==> src/rtl/decode_issue.sv <==
// RV32I decode-and-issue stage: decodes OP, OP-IMM, LUI and AUIPC and presents the
// result through a main register backed by a one-entry skid register.
package decode_issue_pkg;
    typedef logic [31:0] arch_reg;

    typedef enum logic [3:0] {
        ADD         = 4'd0,
        SUB         = 4'd1,
        SLL_SLLI1   = 4'd2,
        SLT_SLTI1   = 4'd3,
        SLTU_SLTIU1 = 4'd4,
        XOR1        = 4'd5,
        SRL_SRLI    = 4'd6,
        SRA_SRAI    = 4'd7,
        OR1         = 4'd8,
        AND1        = 4'd9
    } exec_op_e;

    typedef enum logic {OP1_REG = 1'b0, OP1_PC  = 1'b1} op1_sel_e;
    typedef enum logic {OP2_REG = 1'b0, OP2_IMM = 1'b1} op2_sel_e;

    typedef struct packed {
        op1_sel_e op1_sel;
        op2_sel_e op2_sel;
        exec_op_e exec_op;
    } exec_unit_params;

    typedef struct packed {
        arch_reg         pc;
        arch_reg         imm;
        logic [4:0]      rs1_idx;
        logic [4:0]      rs2_idx;
        logic [4:0]      rd_idx;
        logic            rd_we;
        exec_unit_params params;
        logic            illegal;
    } issue_entry_t;
endpackage

module decode_issue
    import decode_issue_pkg::*;
(
    input  logic            clk,
    input  logic            rst,
    input  logic            flush,
    input  logic            in_valid,
    output logic            in_ready,
    input  logic [31:0]     in_instr,
    input  arch_reg         in_pc,
    output logic            out_valid,
    input  logic            out_ready,
    output arch_reg         out_pc,
    output arch_reg         out_imm,
    output logic [4:0]      out_rs1_idx,
    output logic [4:0]      out_rs2_idx,
    output logic [4:0]      out_rd_idx,
    output logic            out_rd_we,
    output exec_unit_params out_params,
    output logic            out_illegal
);
    localparam logic [6:0] OPC_OP    = 7'b0110011;
    localparam logic [6:0] OPC_OPIMM = 7'b0010011;
    localparam logic [6:0] OPC_LUI   = 7'b0110111;
    localparam logic [6:0] OPC_AUIPC = 7'b0010111;

    function automatic exec_op_e f3_op(input logic [2:0] f3);
        exec_op_e op;
        case (f3)
            3'b000:  op = ADD;
            3'b001:  op = SLL_SLLI1;
            3'b010:  op = SLT_SLTI1;
            3'b011:  op = SLTU_SLTIU1;
            3'b100:  op = XOR1;
            3'b101:  op = SRL_SRLI;
            3'b110:  op = OR1;
            default: op = AND1;
        endcase
        return op;
    endfunction

    logic [6:0]   opcode;
    logic [2:0]   funct3;
    logic [6:0]   funct7;
    logic         legal;
    issue_entry_t dec;

    assign opcode = in_instr[6:0];
    assign funct3 = in_instr[14:12];
    assign funct7 = in_instr[31:25];

    always_comb begin
        dec    = '0;
        dec.pc = in_pc;
        legal  = 1'b0;
        case (opcode)
            OPC_OP: begin
                dec.rs1_idx        = in_instr[19:15];
                dec.rs2_idx        = in_instr[24:20];
                dec.rd_idx         = in_instr[11:7];
                dec.params.op1_sel = OP1_REG;
                dec.params.op2_sel = OP2_REG;
                if (funct7 == 7'b0000000) begin
                    legal              = 1'b1;
                    dec.params.exec_op = f3_op(funct3);
                end else if (funct7 == 7'b0100000 && funct3 == 3'b000) begin
                    legal              = 1'b1;
                    dec.params.exec_op = SUB;
                end else if (funct7 == 7'b0100000 && funct3 == 3'b101) begin
                    legal              = 1'b1;
                    dec.params.exec_op = SRA_SRAI;
                end
            end
            OPC_OPIMM: begin
                dec.rs1_idx        = in_instr[19:15];
                dec.rd_idx         = in_instr[11:7];
                dec.imm            = {{20{in_instr[31]}}, in_instr[31:20]};
                dec.params.op1_sel = OP1_REG;
                dec.params.op2_sel = OP2_IMM;
                dec.params.exec_op = f3_op(funct3);
                legal              = 1'b1;
                // funct7 only qualifies the shift encodings
                if (funct3 == 3'b001 && funct7 != 7'b0000000) begin
                    legal = 1'b0;
                end
                if (funct3 == 3'b101) begin
                    if (funct7 == 7'b0100000) begin
                        dec.params.exec_op = SRA_SRAI;
                    end else if (funct7 != 7'b0000000) begin
                        legal = 1'b0;
                    end
                end
            end
            OPC_LUI, OPC_AUIPC: begin
                dec.rd_idx         = in_instr[11:7];
                dec.imm            = {in_instr[31:12], 12'b0};
                dec.params.op1_sel = (opcode == OPC_AUIPC) ? OP1_PC : OP1_REG;
                dec.params.op2_sel = OP2_IMM;
                dec.params.exec_op = ADD;
                legal              = 1'b1;
            end
            default: legal = 1'b0;
        endcase

        if (!legal) begin
            dec         = '0;
            dec.pc      = in_pc;
            dec.illegal = 1'b1;
        end else begin
            dec.rd_we = (dec.rd_idx != 5'd0);
        end
    end

    issue_entry_t main_q, main_d, skid_q, skid_d;
    logic         main_valid_q, main_valid_d, skid_valid_q, skid_valid_d;
    logic         accept, drain;

    assign in_ready = !skid_valid_q && !rst;
    assign accept   = in_valid && in_ready;
    assign drain    = main_valid_q && out_ready;

    always_comb begin
        main_d       = main_q;
        skid_d       = skid_q;
        main_valid_d = main_valid_q;
        skid_valid_d = skid_valid_q;
        if (flush) begin
            main_valid_d = 1'b0;
            skid_valid_d = 1'b0;
        end else if (!main_valid_q || drain) begin
            // skid is older than any new input, so it refills main first
            if (skid_valid_q) begin
                main_d       = skid_q;
                main_valid_d = 1'b1;
                skid_valid_d = accept;
                if (accept) begin
                    skid_d = dec;
                end
            end else begin
                main_valid_d = accept;
                if (accept) begin
                    main_d = dec;
                end
            end
        end else if (accept) begin
            skid_d       = dec;
            skid_valid_d = 1'b1;
        end
    end

    always_ff @(posedge clk) begin
        if (rst) begin
            main_q       <= '0;
            skid_q       <= '0;
            main_valid_q <= 1'b0;
            skid_valid_q <= 1'b0;
        end else begin
            main_q       <= main_d;
            skid_q       <= skid_d;
            main_valid_q <= main_valid_d;
            skid_valid_q <= skid_valid_d;
        end
    end

    assign out_valid   = main_valid_q;
    assign out_pc      = main_q.pc;
    assign out_imm     = main_q.imm;
    assign out_rs1_idx = main_q.rs1_idx;
    assign out_rs2_idx = main_q.rs2_idx;
    assign out_rd_idx  = main_q.rd_idx;
    assign out_rd_we   = main_q.rd_we;
    assign out_params  = main_q.params;
    assign out_illegal = main_q.illegal;
endmodule

==> config.mk <==
export PLATFORM = ihp-sg13g2
export DESIGN_NAME = decode_issue
export DESIGN_NICKNAME = d
export VERILOG_FILES = /design/src/rtl/decode_issue.sv
export SDC_FILE = /design/constraint.sdc
export NUM_CORES = 1
export LEC_CHECK = 0
export BUFFER_PORTS_ARGS = -buffer_cell sg13g2_buf_1
export CAP_MARGIN = 15
export CORE_MARGIN = 20
export CORE_UTILIZATION = 40
export CTS_BUF_LIST = sg13g2_buf_16
export DETAILED_ROUTE_END_ITERATION = 10
export GPL_TIMING_DRIVEN = 0
export SLEW_MARGIN = 15
export SYNTH_ARGS = -nofsm -noshare
export SYNTH_HDL_FRONTEND = slang
export SYNTH_SLANG_ARGS = --single-unit
==> constraint.sdc <==
create_clock -name clk -period 2.5 [get_ports clk]
set_input_delay 0.25 -clock clk [delete_from_list [all_inputs] [get_ports clk]]
set_output_delay 0.25 -clock clk [all_outputs]
set_load 0.03 [all_outputs]
==> ihp-sg13g2_excerpts/config.mk <==
# Some lines of ihp-sg13g2/config.mk
# The design's config.mk overrides what is set with ?=.
export DONT_USE_CELLS += \
sg13g2_lgcp_1 \
sg13g2_sighold \
sg13g2_slgcp_1 \
sg13g2_dfrbp_2
export IO_PLACER_V ?= Metal2
export IO_PLACER_H ?= Metal3
export CORE_MARGIN ?= 17.5
export PLACE_DENSITY ?= 0.65
export MIN_ROUTING_LAYER    ?= Metal2
export MAX_ROUTING_LAYER    ?= Metal5
==> ihp-sg13g2_excerpts/tech.lef <==
# Some lines of ihp-sg13g2/lef/sg13g2_tech.lef
LAYER Metal1
  TYPE ROUTING ;
  DIRECTION HORIZONTAL ;
  PITCH 0.42 ;
  WIDTH 0.16 ;
END Metal1
LAYER Metal2
  TYPE ROUTING ;
  DIRECTION VERTICAL ;
  PITCH 0.48 ;
  WIDTH 0.20 ;
END Metal2
LAYER Metal3
  TYPE ROUTING ;
  DIRECTION HORIZONTAL ;
  PITCH 0.42 ;
  WIDTH 0.20 ;
END Metal3
LAYER Metal4
  TYPE ROUTING ;
  DIRECTION VERTICAL ;
  PITCH 0.48 ;
  WIDTH 0.20 ;
END Metal4
LAYER Metal5
  TYPE ROUTING ;
  DIRECTION HORIZONTAL ;
  PITCH 0.42 ;
  WIDTH 0.20 ;
END Metal5
# Some lines of ihp-sg13g2/lef/sg13g2_stdcell.lef
SITE CoreSite
  CLASS CORE ;
  SIZE 0.48 BY 3.78 ;
END CoreSite
==> ihp-sg13g2_excerpts/setRC.tcl <==
# Some lines of ihp-sg13g2/setRC.tcl
# Resistance in kohm and capacitance in pF, per um of wire. Final timing uses extracted values instead.
set_layer_rc -layer Metal2 -resistance 2.53519E-03 -capacitance 1.69121E-04
set_layer_rc -layer Metal3 -resistance 1.54329E-03 -capacitance 1.82832E-04
set_layer_rc -layer Metal4 -resistance 6.31424E-04 -capacitance 1.66454E-04
set_layer_rc -layer Metal5 -resistance 6.84051E-04 -capacitance 8.57431E-05
set_wire_rc -signal -resistance 2.07259E-03 -capacitance 1.73072E-04
set_wire_rc -clock -resistance 2.48603E-03 -capacitance 1.44812E-04
==> ihp-sg13g2_excerpts/cells.lib <==
/* An excerpt, not the whole library; the values are those that the flow read. It holds, for a
   selection of cell families, the type with the most total area after synthesis of the first run.
   Some cells of the worst setup path after synthesis of the first run are included. Some of that
   path's arcs have their delay table, in full. The other tables are samples, cut to their first
   index points. Other cells, attributes and tables are omitted. */
/* ihp-sg13g2/lib/sg13g2_stdcell_typ_1p20V_25C.lib */
library (sg13g2_stdcell_typ_1p20V_25C) {
  delay_model : table_lookup;
  capacitive_load_unit (1,pf);
  leakage_power_unit : "1pW";
  time_unit : "1ns";
  voltage_unit : "1V";
  nom_temperature : 25;
  nom_voltage : 1.2;
  operating_conditions (sg13g2_stdcell_typ_1p20V_25C) {
    process : 1;
    temperature : 25;
    voltage : 1.2;
  }
  lu_table_template (TIMING_DELAY_7x7ds1) {
    variable_1 : input_net_transition;
    variable_2 : total_output_net_capacitance;
  }
  power_lut_template (passive_POWER_7x1ds1) {
    variable_1 : input_transition_time;
  }
  cell (sg13g2_a221oi_1) {
    area : 14.5152;
    cell_leakage_power : 157.856;
    pin (Y) {
      direction : "output";
      function : "!((A1*A2)+(B1*B2)+C1)";
    }
    pin (A1) {
      direction : "input";
      capacitance : 0.00296655;
    }
    pin (A2) {
      direction : "input";
      capacitance : 0.00300247;
    }
    pin (B1) {
      direction : "input";
      capacitance : 0.00292453;
    }
    pin (B2) {
      direction : "input";
      capacitance : 0.00302059;
    }
    pin (C1) {
      direction : "input";
      capacitance : 0.0028559;
    }
  }
  cell (sg13g2_buf_4) {
    area : 14.5152;
    pin (X) {
      direction : "output";
      function : "A";
      timing () {
        related_pin : "A";
        timing_sense : positive_unate;
        timing_type : combinational;
        cell_fall (TIMING_DELAY_7x7ds1) {
          index_1 ("0.0186, 0.0966, 0.174, 0.3294, 0.6408, 1.263, 2.5074");
          index_2 ("0.001, 0.0936, 0.156, 0.2592, 0.432, 0.72, 1.2");
          values ( \
            "0.0624446, 0.126646, 0.162059, 0.219971, 0.3164, 0.47678, 0.744084", \
            "0.0998451, 0.165055, 0.200625, 0.258456, 0.354944, 0.515315, 0.782426", \
            "0.124525, 0.191821, 0.227359, 0.285247, 0.381483, 0.541902, 0.809068", \
            "0.159644, 0.231784, 0.267445, 0.325087, 0.421314, 0.581694, 0.848629", \
            "0.206049, 0.287523, 0.324136, 0.381138, 0.476863, 0.636349, 0.903047", \
            "0.260422, 0.356317, 0.393672, 0.451581, 0.546171, 0.704788, 0.970741", \
            "0.316414, 0.433542, 0.476436, 0.536923, 0.632485, 0.792146, 1.05667" \
          );
        }
      }
    }
    pin (A) {
      direction : "input";
      capacitance : 0.00370215;
    }
  }
  cell (sg13g2_dfrbpq_1) {
    area : 48.9888;
    cell_leakage_power : 510.516;
    pin (Q) {
      direction : "output";
      function : "IQ";
    }
    pin (CLK) {
      direction : "input";
      capacitance : 0.00276968;
      internal_power () {
        rise_power (passive_POWER_7x1ds1) {
          index_1 ("0.0186, 0.0966");
          values ( \
            "0.0110468, 0.0106605" \
          );
        }
      }
    }
    pin (D) {
      direction : "input";
      capacitance : 0.00141962;
    }
    pin (RESET_B) {
      direction : "input";
      capacitance : 0.00508666;
    }
    ff (IQ,IQN) {
      clear : "RESET_B'";
      clocked_on : "CLK";
      next_state : "D";
    }
  }
  cell (sg13g2_mux2_1) {
    area : 18.144;
    cell_leakage_power : 246.339;
    pin (X) {
      direction : "output";
      function : "(!S*A0)+(S*A1)";
    }
    pin (A0) {
      direction : "input";
      capacitance : 0.00278055;
    }
    pin (A1) {
      direction : "input";
      capacitance : 0.00288461;
    }
    pin (S) {
      direction : "input";
      capacitance : 0.00505031;
    }
  }
  cell (sg13g2_nand2_1) {
    area : 7.2576;
    cell_leakage_power : 81.2456;
    pin (Y) {
      direction : "output";
      function : "!(A*B)";
    }
    pin (A) {
      direction : "input";
      capacitance : 0.00288593;
    }
    pin (B) {
      direction : "input";
      capacitance : 0.00297812;
    }
  }
  cell (sg13g2_nor3_2) {
    area : 16.3296;
    pin (Y) {
      direction : "output";
      function : "!(A+B+C)";
      timing () {
        related_pin : "C";
        timing_sense : negative_unate;
        timing_type : combinational;
        cell_rise (TIMING_DELAY_7x7ds1) {
          index_1 ("0.0186, 0.0966, 0.174, 0.3294, 0.6408, 1.263, 2.5074");
          index_2 ("0.001, 0.0468, 0.078, 0.1296, 0.216, 0.36, 0.6");
          values ( \
            "0.0462979, 0.253526, 0.390759, 0.617562, 0.997037, 1.62928, 2.68308", \
            "0.0695274, 0.282839, 0.420789, 0.648393, 1.02916, 1.66096, 2.71514", \
            "0.0837911, 0.313448, 0.451341, 0.678827, 1.05892, 1.69223, 2.74592", \
            "0.103388, 0.372808, 0.514885, 0.74282, 1.1224, 1.75539, 2.80949", \
            "0.131708, 0.469908, 0.631673, 0.872589, 1.25616, 1.88833, 2.94145", \
            "0.171893, 0.606864, 0.806901, 1.08925, 1.50625, 2.1514, 3.20189", \
            "0.229713, 0.794729, 1.05377, 1.40776, 1.91268, 2.63493, 3.73142" \
          );
        }
      }
    }
    pin (A) {
      direction : "input";
      capacitance : 0.00575969;
    }
    pin (B) {
      direction : "input";
      capacitance : 0.0057518;
    }
    pin (C) {
      direction : "input";
      capacitance : 0.00557185;
    }
  }
}
Use of the excerpt's cells after synthesis of the first run
instances and area
  library cell      count  total area (um^2)
  dfrbpq_1          176    8622.0
  nand2_1           133    965.3
  mux2_1            45     816.5
  a221oi_1          53     769.3
  nor3_2            7      114.3
  buf_4             6      87.1
  other types (27)  511    4432.5
  all cells         931    15807.0

Cell delays on the worst setup path before layout of the first run
OpenSTA, ideal clock, no wires.

start of the path
  path type = in2reg
  input arrival = 0.2500 ns

arc by arc
  library cell  timing arc  transitions   input slew (ns)  load capacitance (pF)  cell delay (ns)
  buf_2         A -> X      fall -> fall  0.0000           0.0152                 0.0714
  nor2_2        B -> Y      fall -> rise  0.0358           0.0450                 0.1700
  nand3_1       A -> Y      rise -> fall  0.2005           0.0036                 0.1091
  buf_4         A -> X      fall -> fall  0.0842           0.0245                 0.1104
  nor3_2        C -> Y      fall -> rise  0.0354           0.0266                 0.1679
  and4_1        D -> X      rise -> rise  0.2008           0.0116                 0.2336
  buf_8         A -> X      rise -> rise  0.0729           0.0285                 0.0931
  a21o_1        A2 -> X     rise -> rise  0.0300           0.0014                 0.0908

at the end point
  arrival = 1.2962 ns
  required time = 2.3828 ns
  slack = 1.0866 ns

==> results of run 1 <==
==> cell families after synthesis <==
kind of cell / synth area share [%]
AOI/OAI and AO/OA: 14.30
xor gates and xnor gates: 0.1837
buffers and inverters: 5.923
DFF: 54.55
muxes: 5.165
other: 0.04591
and+or+nand+nor: 19.83
==> layer usage <==
metal	global-route usage [%]	share of wire [%]	up-vias
Metal5	0	0.084	-
Metal4	0	2.4	4
Metal3	15.66	47	170
Metal2	22.31	51	3531
Metal1	-	-	4079
==> power by group through the flow <==
| stage | logic [mW] | registers (mW) | clock network [mW] |
|---|---|---|---|
| 2_1_floorplan | 0.172 | 3.98 | 0 |
| 3_5_place_dp | 0.371 | 3.94 | 0 |
| 4_1_cts | 0.373 | 3.91 | 4.00 |
| 5_1_grt | 0.414 | 3.91 | 4.13 |
| 6_report | 0.375 | 3.91 | 3.97 |
| 3_3_place_gp | 0.351 | 3.94 | 0 |
==> worst max path at each step <==
stage                  end  slack, ns  cells after the start
2_1_floorplan   skid_q[33]       1.09                      8
3_3_place_gp   out_imm[23]       0.76                      9
3_5_place_dp    skid_q[43]       0.18                     13
4_1_cts         skid_q[43]       0.49                     13
5_1_grt         skid_q[33]       0.32                     11
6_report        skid_q[45]       0.43                     13
==> synthesized netlist by cell type <==
library cell	n	area share, %
buf_8	1	0.15
nand4_1	4	0.28
and2_1	35	2.0
nand3_1	24	1.4
nor2_1	72	3.3
inv_1	43	1.5
and3_1	3	0.24
a21oi_1	68	3.9
and4_1	2	0.18
buf_2	10	0.57
xnor2_1	1	0.092
nand3b_1	3	0.24
nand2b_1	32	1.8
dfrbpq_1	176	55
o21ai_1	56	3.2
buf_4	6	0.55
or4_1	4	0.37
tiehi	1	0.046
xor2_1	1	0.092
a22oi_1	1	0.069
nor3_1	37	2.1
nor3_2	7	0.72
a21o_1	28	2.2
nor2b_2	1	0.080
nand2_1	133	6.1
mux2_1	45	5.2
nor4_1	4	0.28
a221oi_1	53	4.9
or3_1	2	0.16
buf_1	69	3.2
nor2_2	1	0.069
or2_1	2	0.11
nor2b_1	6	0.34
==> state kept, by name, indices dropped and copies added, names as in the netlist <==
register,flops
out_rd_we,1
out_pc,32
out_rd_idx,5
out_imm,32
out_valid,1
out_rs1_idx,5
out_params,6
skid_valid_q,1
out_illegal,1
out_rs2_idx,5
skid_q,87
==> per-stage QoR <==
stage / power (mW) / setup WS (ns) / hold slack [ns]
after floorplan: 4.157 / 1.087 / 0.2608
after global placement: 4.287 / 0.7552 / 0.2704
after detailed placement: 4.309 / 0.1831 / 0.2752
after CTS: 8.284 / 0.4919 / 0.09729
after global routing: 8.453 / 0.3152 / 0.1011
final: 8.258 / 0.4304 / 0.1382
==> worst min-delay path, stage by stage <==
cell and delay (ns):
buf_1 0.06, nand2_1 0.03, a21oi_1 0.05
==> area by class of cell <==
type                       instances  area share [%]
sequential                       176           41.06
multi-input combinational        625           29.72
clock buffer                      49           10.58
timing repair buffer             222           7.673
tie                              176           6.083
buffer                            86           3.344
inverter                          43           1.115
clock inverter                    16          0.4148
==> flow_metrics.tcl, run 1 <==
set metrics [dict create \
    crit_required_ns 2.64 \
    gp_congestion 0.5735 \
    grt_pass1_wl_um 60220 \
    clock-sinks 176 \
    clockRootBuffer "buf_16" \
    critical_path.top_delay_family "buffers and inverters" \
    outcome "finished with violations" \
    seqPwrFrac_pct 47.4 \
    die_width_um 238.8 \
    dpl_cell_area_mm2 0.01868 \
    start_kind "primary input" \
    fmax_mhz 483.2 \
    grt_max_degree 17 \
    drt-metal2-wl_um 20560 \
    final_cell_mix "291 x buf_1, 176 x dfrbpq_1, 176 x tiehi, 133 x nand2_1, 72 x nor2_1" \
    tightest_slew_ns 0.3228 \
    p_leak_nw 1189 \
    seq_area_mm2 0.008622 \
    tapCellCount 0 \
    violations "max-fanout violations" \
    ant_nets 0 \
    drt_wl_total_um 40440 \
    design.die.area_mm2 0.05702 \
    crit_top_cell "buf_1" \
    reg2reg_setup_slack_ns 0.51 \
    cts_tree "done" \
    cap_violations 0 \
    crit_arrival_ns 2.21 \
    power_frac_clock_pct 48.1 \
    min_period_over_period_pct 82.79 \
    cts.repair.resized 0 \
    hold_buffers 0 \
    postCtsSetupBuffers 0 \
    num_vias 7784 \
    skew_ns 0.006567 \
    drv_fanout 1 \
    p_sw_mw 1.392 \
    endpoint_kind "flip-flop" \
    metal3_wirelength_um 18880 \
    postLayoutCoreUtil_pct 54.94 \
    drc 0 \
    final_nets 1448 \
    nFillCells 2140 \
    crit_chain "buf_1, or4_1, buf_2, or4_1, a21oi_1, buf_4, buf_1, a21oi_1, buf_4, buf_1, buf_4, buf_1, a221oi_1" \
    path_class "in -> reg" \
    grt_usage_pct 9.329 \
    initial_core_util_pct 41.36 \
    antenna_found_initial 0 \
    design_area_mm2 0.02100 \
    reg2reg_to "skid_q[31]" \
    clkTransAtPathRegs_ns 0.02 \
    synth_cell_types 33 \
    num_antenna_cells 0 \
    tns_ns 0 \
    placementRows 51 \
    fin_cells 1393 \
    rsz0062_at_grt "false" \
    final-max-slew-violation-count 0 \
    placed_cells_incl_taps 1327 \
    r2r_cells 11 \
    drive_gt1_share_pct 5.384 \
    synth_area_mm2 0.01581 \
    wire_per_inst_um 29.03 \
    fp.dieH_um 238.8 \
    whs_path_depth 3 \
    rr_startpoint "skid_valid_q" \
    io_pins 158 \
    area_delta_synth_final_pct 32.84 \
    path_buf_inv 8 \
    yosysSeqAreaShare_pct 54.55 \
    min_from "in_pc[2]" \
    vdd_drop_max_mv 13.24 \
    coreArea_mm2 0.03822 \
    drt-initial-drc-count 420 \
    overflow 0 \
    power.density_mw_per_mm2 393.3 \
    swShare_pct 16.86 \
    h-tree-depth 5 \
    startpoint "in_instr[27]" \
    synth.avg_cell_area_um2 16.98 \
    yosysWarnings 1 \
    wl_metal4_um 970 \
    setup_violations 0 \
    layout_commonest_cell "buf_1" \
    fin_crit_ns 2.070 \
    intPower_mw 6.865 \
    cp_max_fo 8 \
    critPathMaxStageDelay_ns 0.23 \
    multi_input_area_mm2 0.006242 \
    cts-buffers-inserted 49 \
    min_path_type "in -> reg" \
    holdPathEnd "skid_q[57]" \
    clockBufferDepth 3 \
    firstDrtPassIters 5 \
    ys_ff_latch 176 \
    p_comb_share_pct 4.5 \
    hpwl_um 31560 \
    worst_path_max_delay_cell "or4_1" \
    insertion_delay_ns 0.29 \
    routed_via_density 5.588 \
    relSlewSlack_pct 87.13 \
    final_hold_viol_count 0 \
    grt_pass1_vias 8147 \
    io_buffers 150 \
    synthCells 931 \
]
Power figures use the tool's default switching activity.
==> run 2: changes to the inputs <==
==> constraint.sdc (replaced) <==
create_clock -name clk -period 1.8 [get_ports clk]
set_input_delay 0.18 -clock clk [delete_from_list [all_inputs] [get_ports clk]]
set_output_delay 0.18 -clock clk [all_outputs]
set_load 0.03 [all_outputs]
==> run 2 against run 1 <==
Net effect: the run still ends with max-fanout violations unresolved; non-clock buffer count increased by 4; global-route usage barely moved; flip-flop and latch count did not move; clock power up 39%; register-to-register slack got worse by 0.40 ns; die area is the same; clock skew down 0.00085 ns; worst setup slack lost 0.38 ns; critical endpoint unchanged.
==> flow_metrics.tcl, run 2 (synthesis results as in run 1) <==
set metrics [dict create \
    outcome "finished with violations" \
    violations "max-fanout violations" \
    final_cell_mix "284 x buf_1, 176 x dfrbpq_1, 176 x tiehi, 133 x nand2_1, 72 x nor2_1" \
    fmax_mhz 573.0 \
    ant_nets 0 \
    crit_top_cell "buf_4" \
    drt-initial-drc-count 365 \
    endpoint_kind "flip-flop" \
    hpwl_um 31560 \
    placementRows 51 \
    antenna_found_initial 0 \
    critPathMaxStageDelay_ns 0.23 \
    dpl_cell_area_mm2 0.01868 \
    wire_per_inst_um 28.91 \
    crit_arrival_ns 1.89 \
    path_class "in -> reg" \
    die_width_um 238.8 \
    grt_pass1_vias 8145 \
    setup_violations 0 \
    relSlewSlack_pct 87.28 \
    layout_setup_ws_ns 0.05473 \
    clkTransAtPathRegs_ns 0.02 \
    clock-sinks 176 \
    firstDrtPassIters 5 \
    path_buf_inv 8 \
    power.density_mw_per_mm2 544.5 \
    drc 0 \
    dp_slack_ns -0.4469 \
    grt_max_degree 17 \
    design_area_mm2 0.02107 \
    clockRootBuffer "buf_16" \
    grt_usage_pct 9.330 \
    min_path_type "in -> reg" \
    tightest_slew_ns 0.3190 \
    fin_crit_ns 1.745 \
    cap_violations 0 \
    cts-buffers-inserted 49 \
    initial_core_util_pct 41.36 \
    critical_path.top_delay_family "buffers and inverters" \
    placed_cells_incl_taps 1327 \
    grt_pass1_wl_um 60240 \
    io_buffers 150 \
    drt_wl_total_um 40390 \
    crit_required_ns 1.94 \
    rsz0062_at_grt "false" \
    vdd_drop_max_mv 18.40 \
    num_antenna_cells 0 \
    drive_gt1_share_pct 6.299 \
    p_leak_nw 1186 \
    final_hold_viol_count 0 \
    gp_congestion 0.5735 \
    h-tree-depth 5 \
    largest_register_ff_count 87 \
    crit_chain "buf_1, or4_1, buf_2, or4_1, a21oi_1, buf_4, buf_4, a21oi_1, buf_4, buf_2, buf_4, buf_2, a221oi_1" \
    cp_max_fo 8 \
    top_register "skid_q" \
    tapCellCount 0 \
    skew_ns 0.005721 \
    final_nets 1452 \
    final-max-slew-violation-count 0 \
    design.die.area_mm2 0.05702 \
    layout_commonest_cell "buf_1" \
    num_vias 7784 \
    drv_fanout 1 \
    clockBufferDepth 3 \
    start_kind "primary input" \
    fin_cells 1397 \
    cts_tree "done" \
    area_delta_synth_final_pct 33.28 \
    overflow 0 \
    insertion_delay_ns 0.29 \
    io_pins 158 \
    coreArea_mm2 0.03822 \
    min_period_over_period_pct 96.96 \
    worst_path_max_delay_cell "or4_1" \
    routed_via_density 5.572 \
    fp.dieH_um 238.8 \
    postLayoutCoreUtil_pct 55.13 \
]
## run 2: path summary, 6_finish.rpt
kind	startpoint	end	slack, ns	cells past startpoint
min	in_pc[2]	skid_q[57]	0.07	3
max reg2reg	skid_valid_q	out_imm[26]	0.11	10
min reg2reg	skid_q[12]	skid_q[12]	0.28	2
max	in_instr[27]	skid_q[45]	0.05	13
## run 2: per-layer routing
metal	GRT usage [%]	part of all wire [%]	up-vias	wire, um
Metal5	0	0	-	0
Metal4	0	2.0	0	823
Metal2	22.32	51	3568	20720
Metal3	15.66	47	133	18850
Metal1	-	-	4083	-
## run 2: repair_timing
item                       4_1_cts  5_1_grt
setup buffers                    0        4
hold buffers                     0        0
pin swaps                        0        1
setup endpoints to repair       34       48
gates resized for setup          6       10
## run 2: cell type report
type / instances / area [um^2]
clock buffers: 49 / 2223
inverters: 43 / 235.9
fillers: 2135 / 17150
plain buffers: 86 / 702.2
tie cells: 176 / 1277
repair buffers: 226 / 1677
clock inverters: 16 / 87.09
flip-flops and latches: 176 / 8622
multi-input cells: 625 / 6243
## run 2: per-stage QoR
| stage | total power [mW] | TNS, ns | hold slack, ns |
|---|---|---|---|
| finish | 11.47 | 0 | 0.07006 |
| global route | 11.74 | 0 | 0.03109 |
| CTS | 11.51 | 0 | 0.02729 |
| detailed placement | 5.985 | -12.61 | 0.2752 |
| global placement | 5.954 | 0 | 0.2704 |
| floorplan | 5.774 | 0 | 0.2608 |
## run 2: report_power, final
part / switching [mW] / total [mW] / internal, mW
clock network: 1.55 / 5.52 / 3.97
logic: 0.363 / 0.525 / 0.161
registers: 0.0242 / 5.43 / 5.41
total: 1.93 / 11.5 / 9.54
## run 2: tightest hold or removal path: stages
cell and delay, ns:
buf_1 0.06, nand2_1 0.03, a21oi_1 0.05
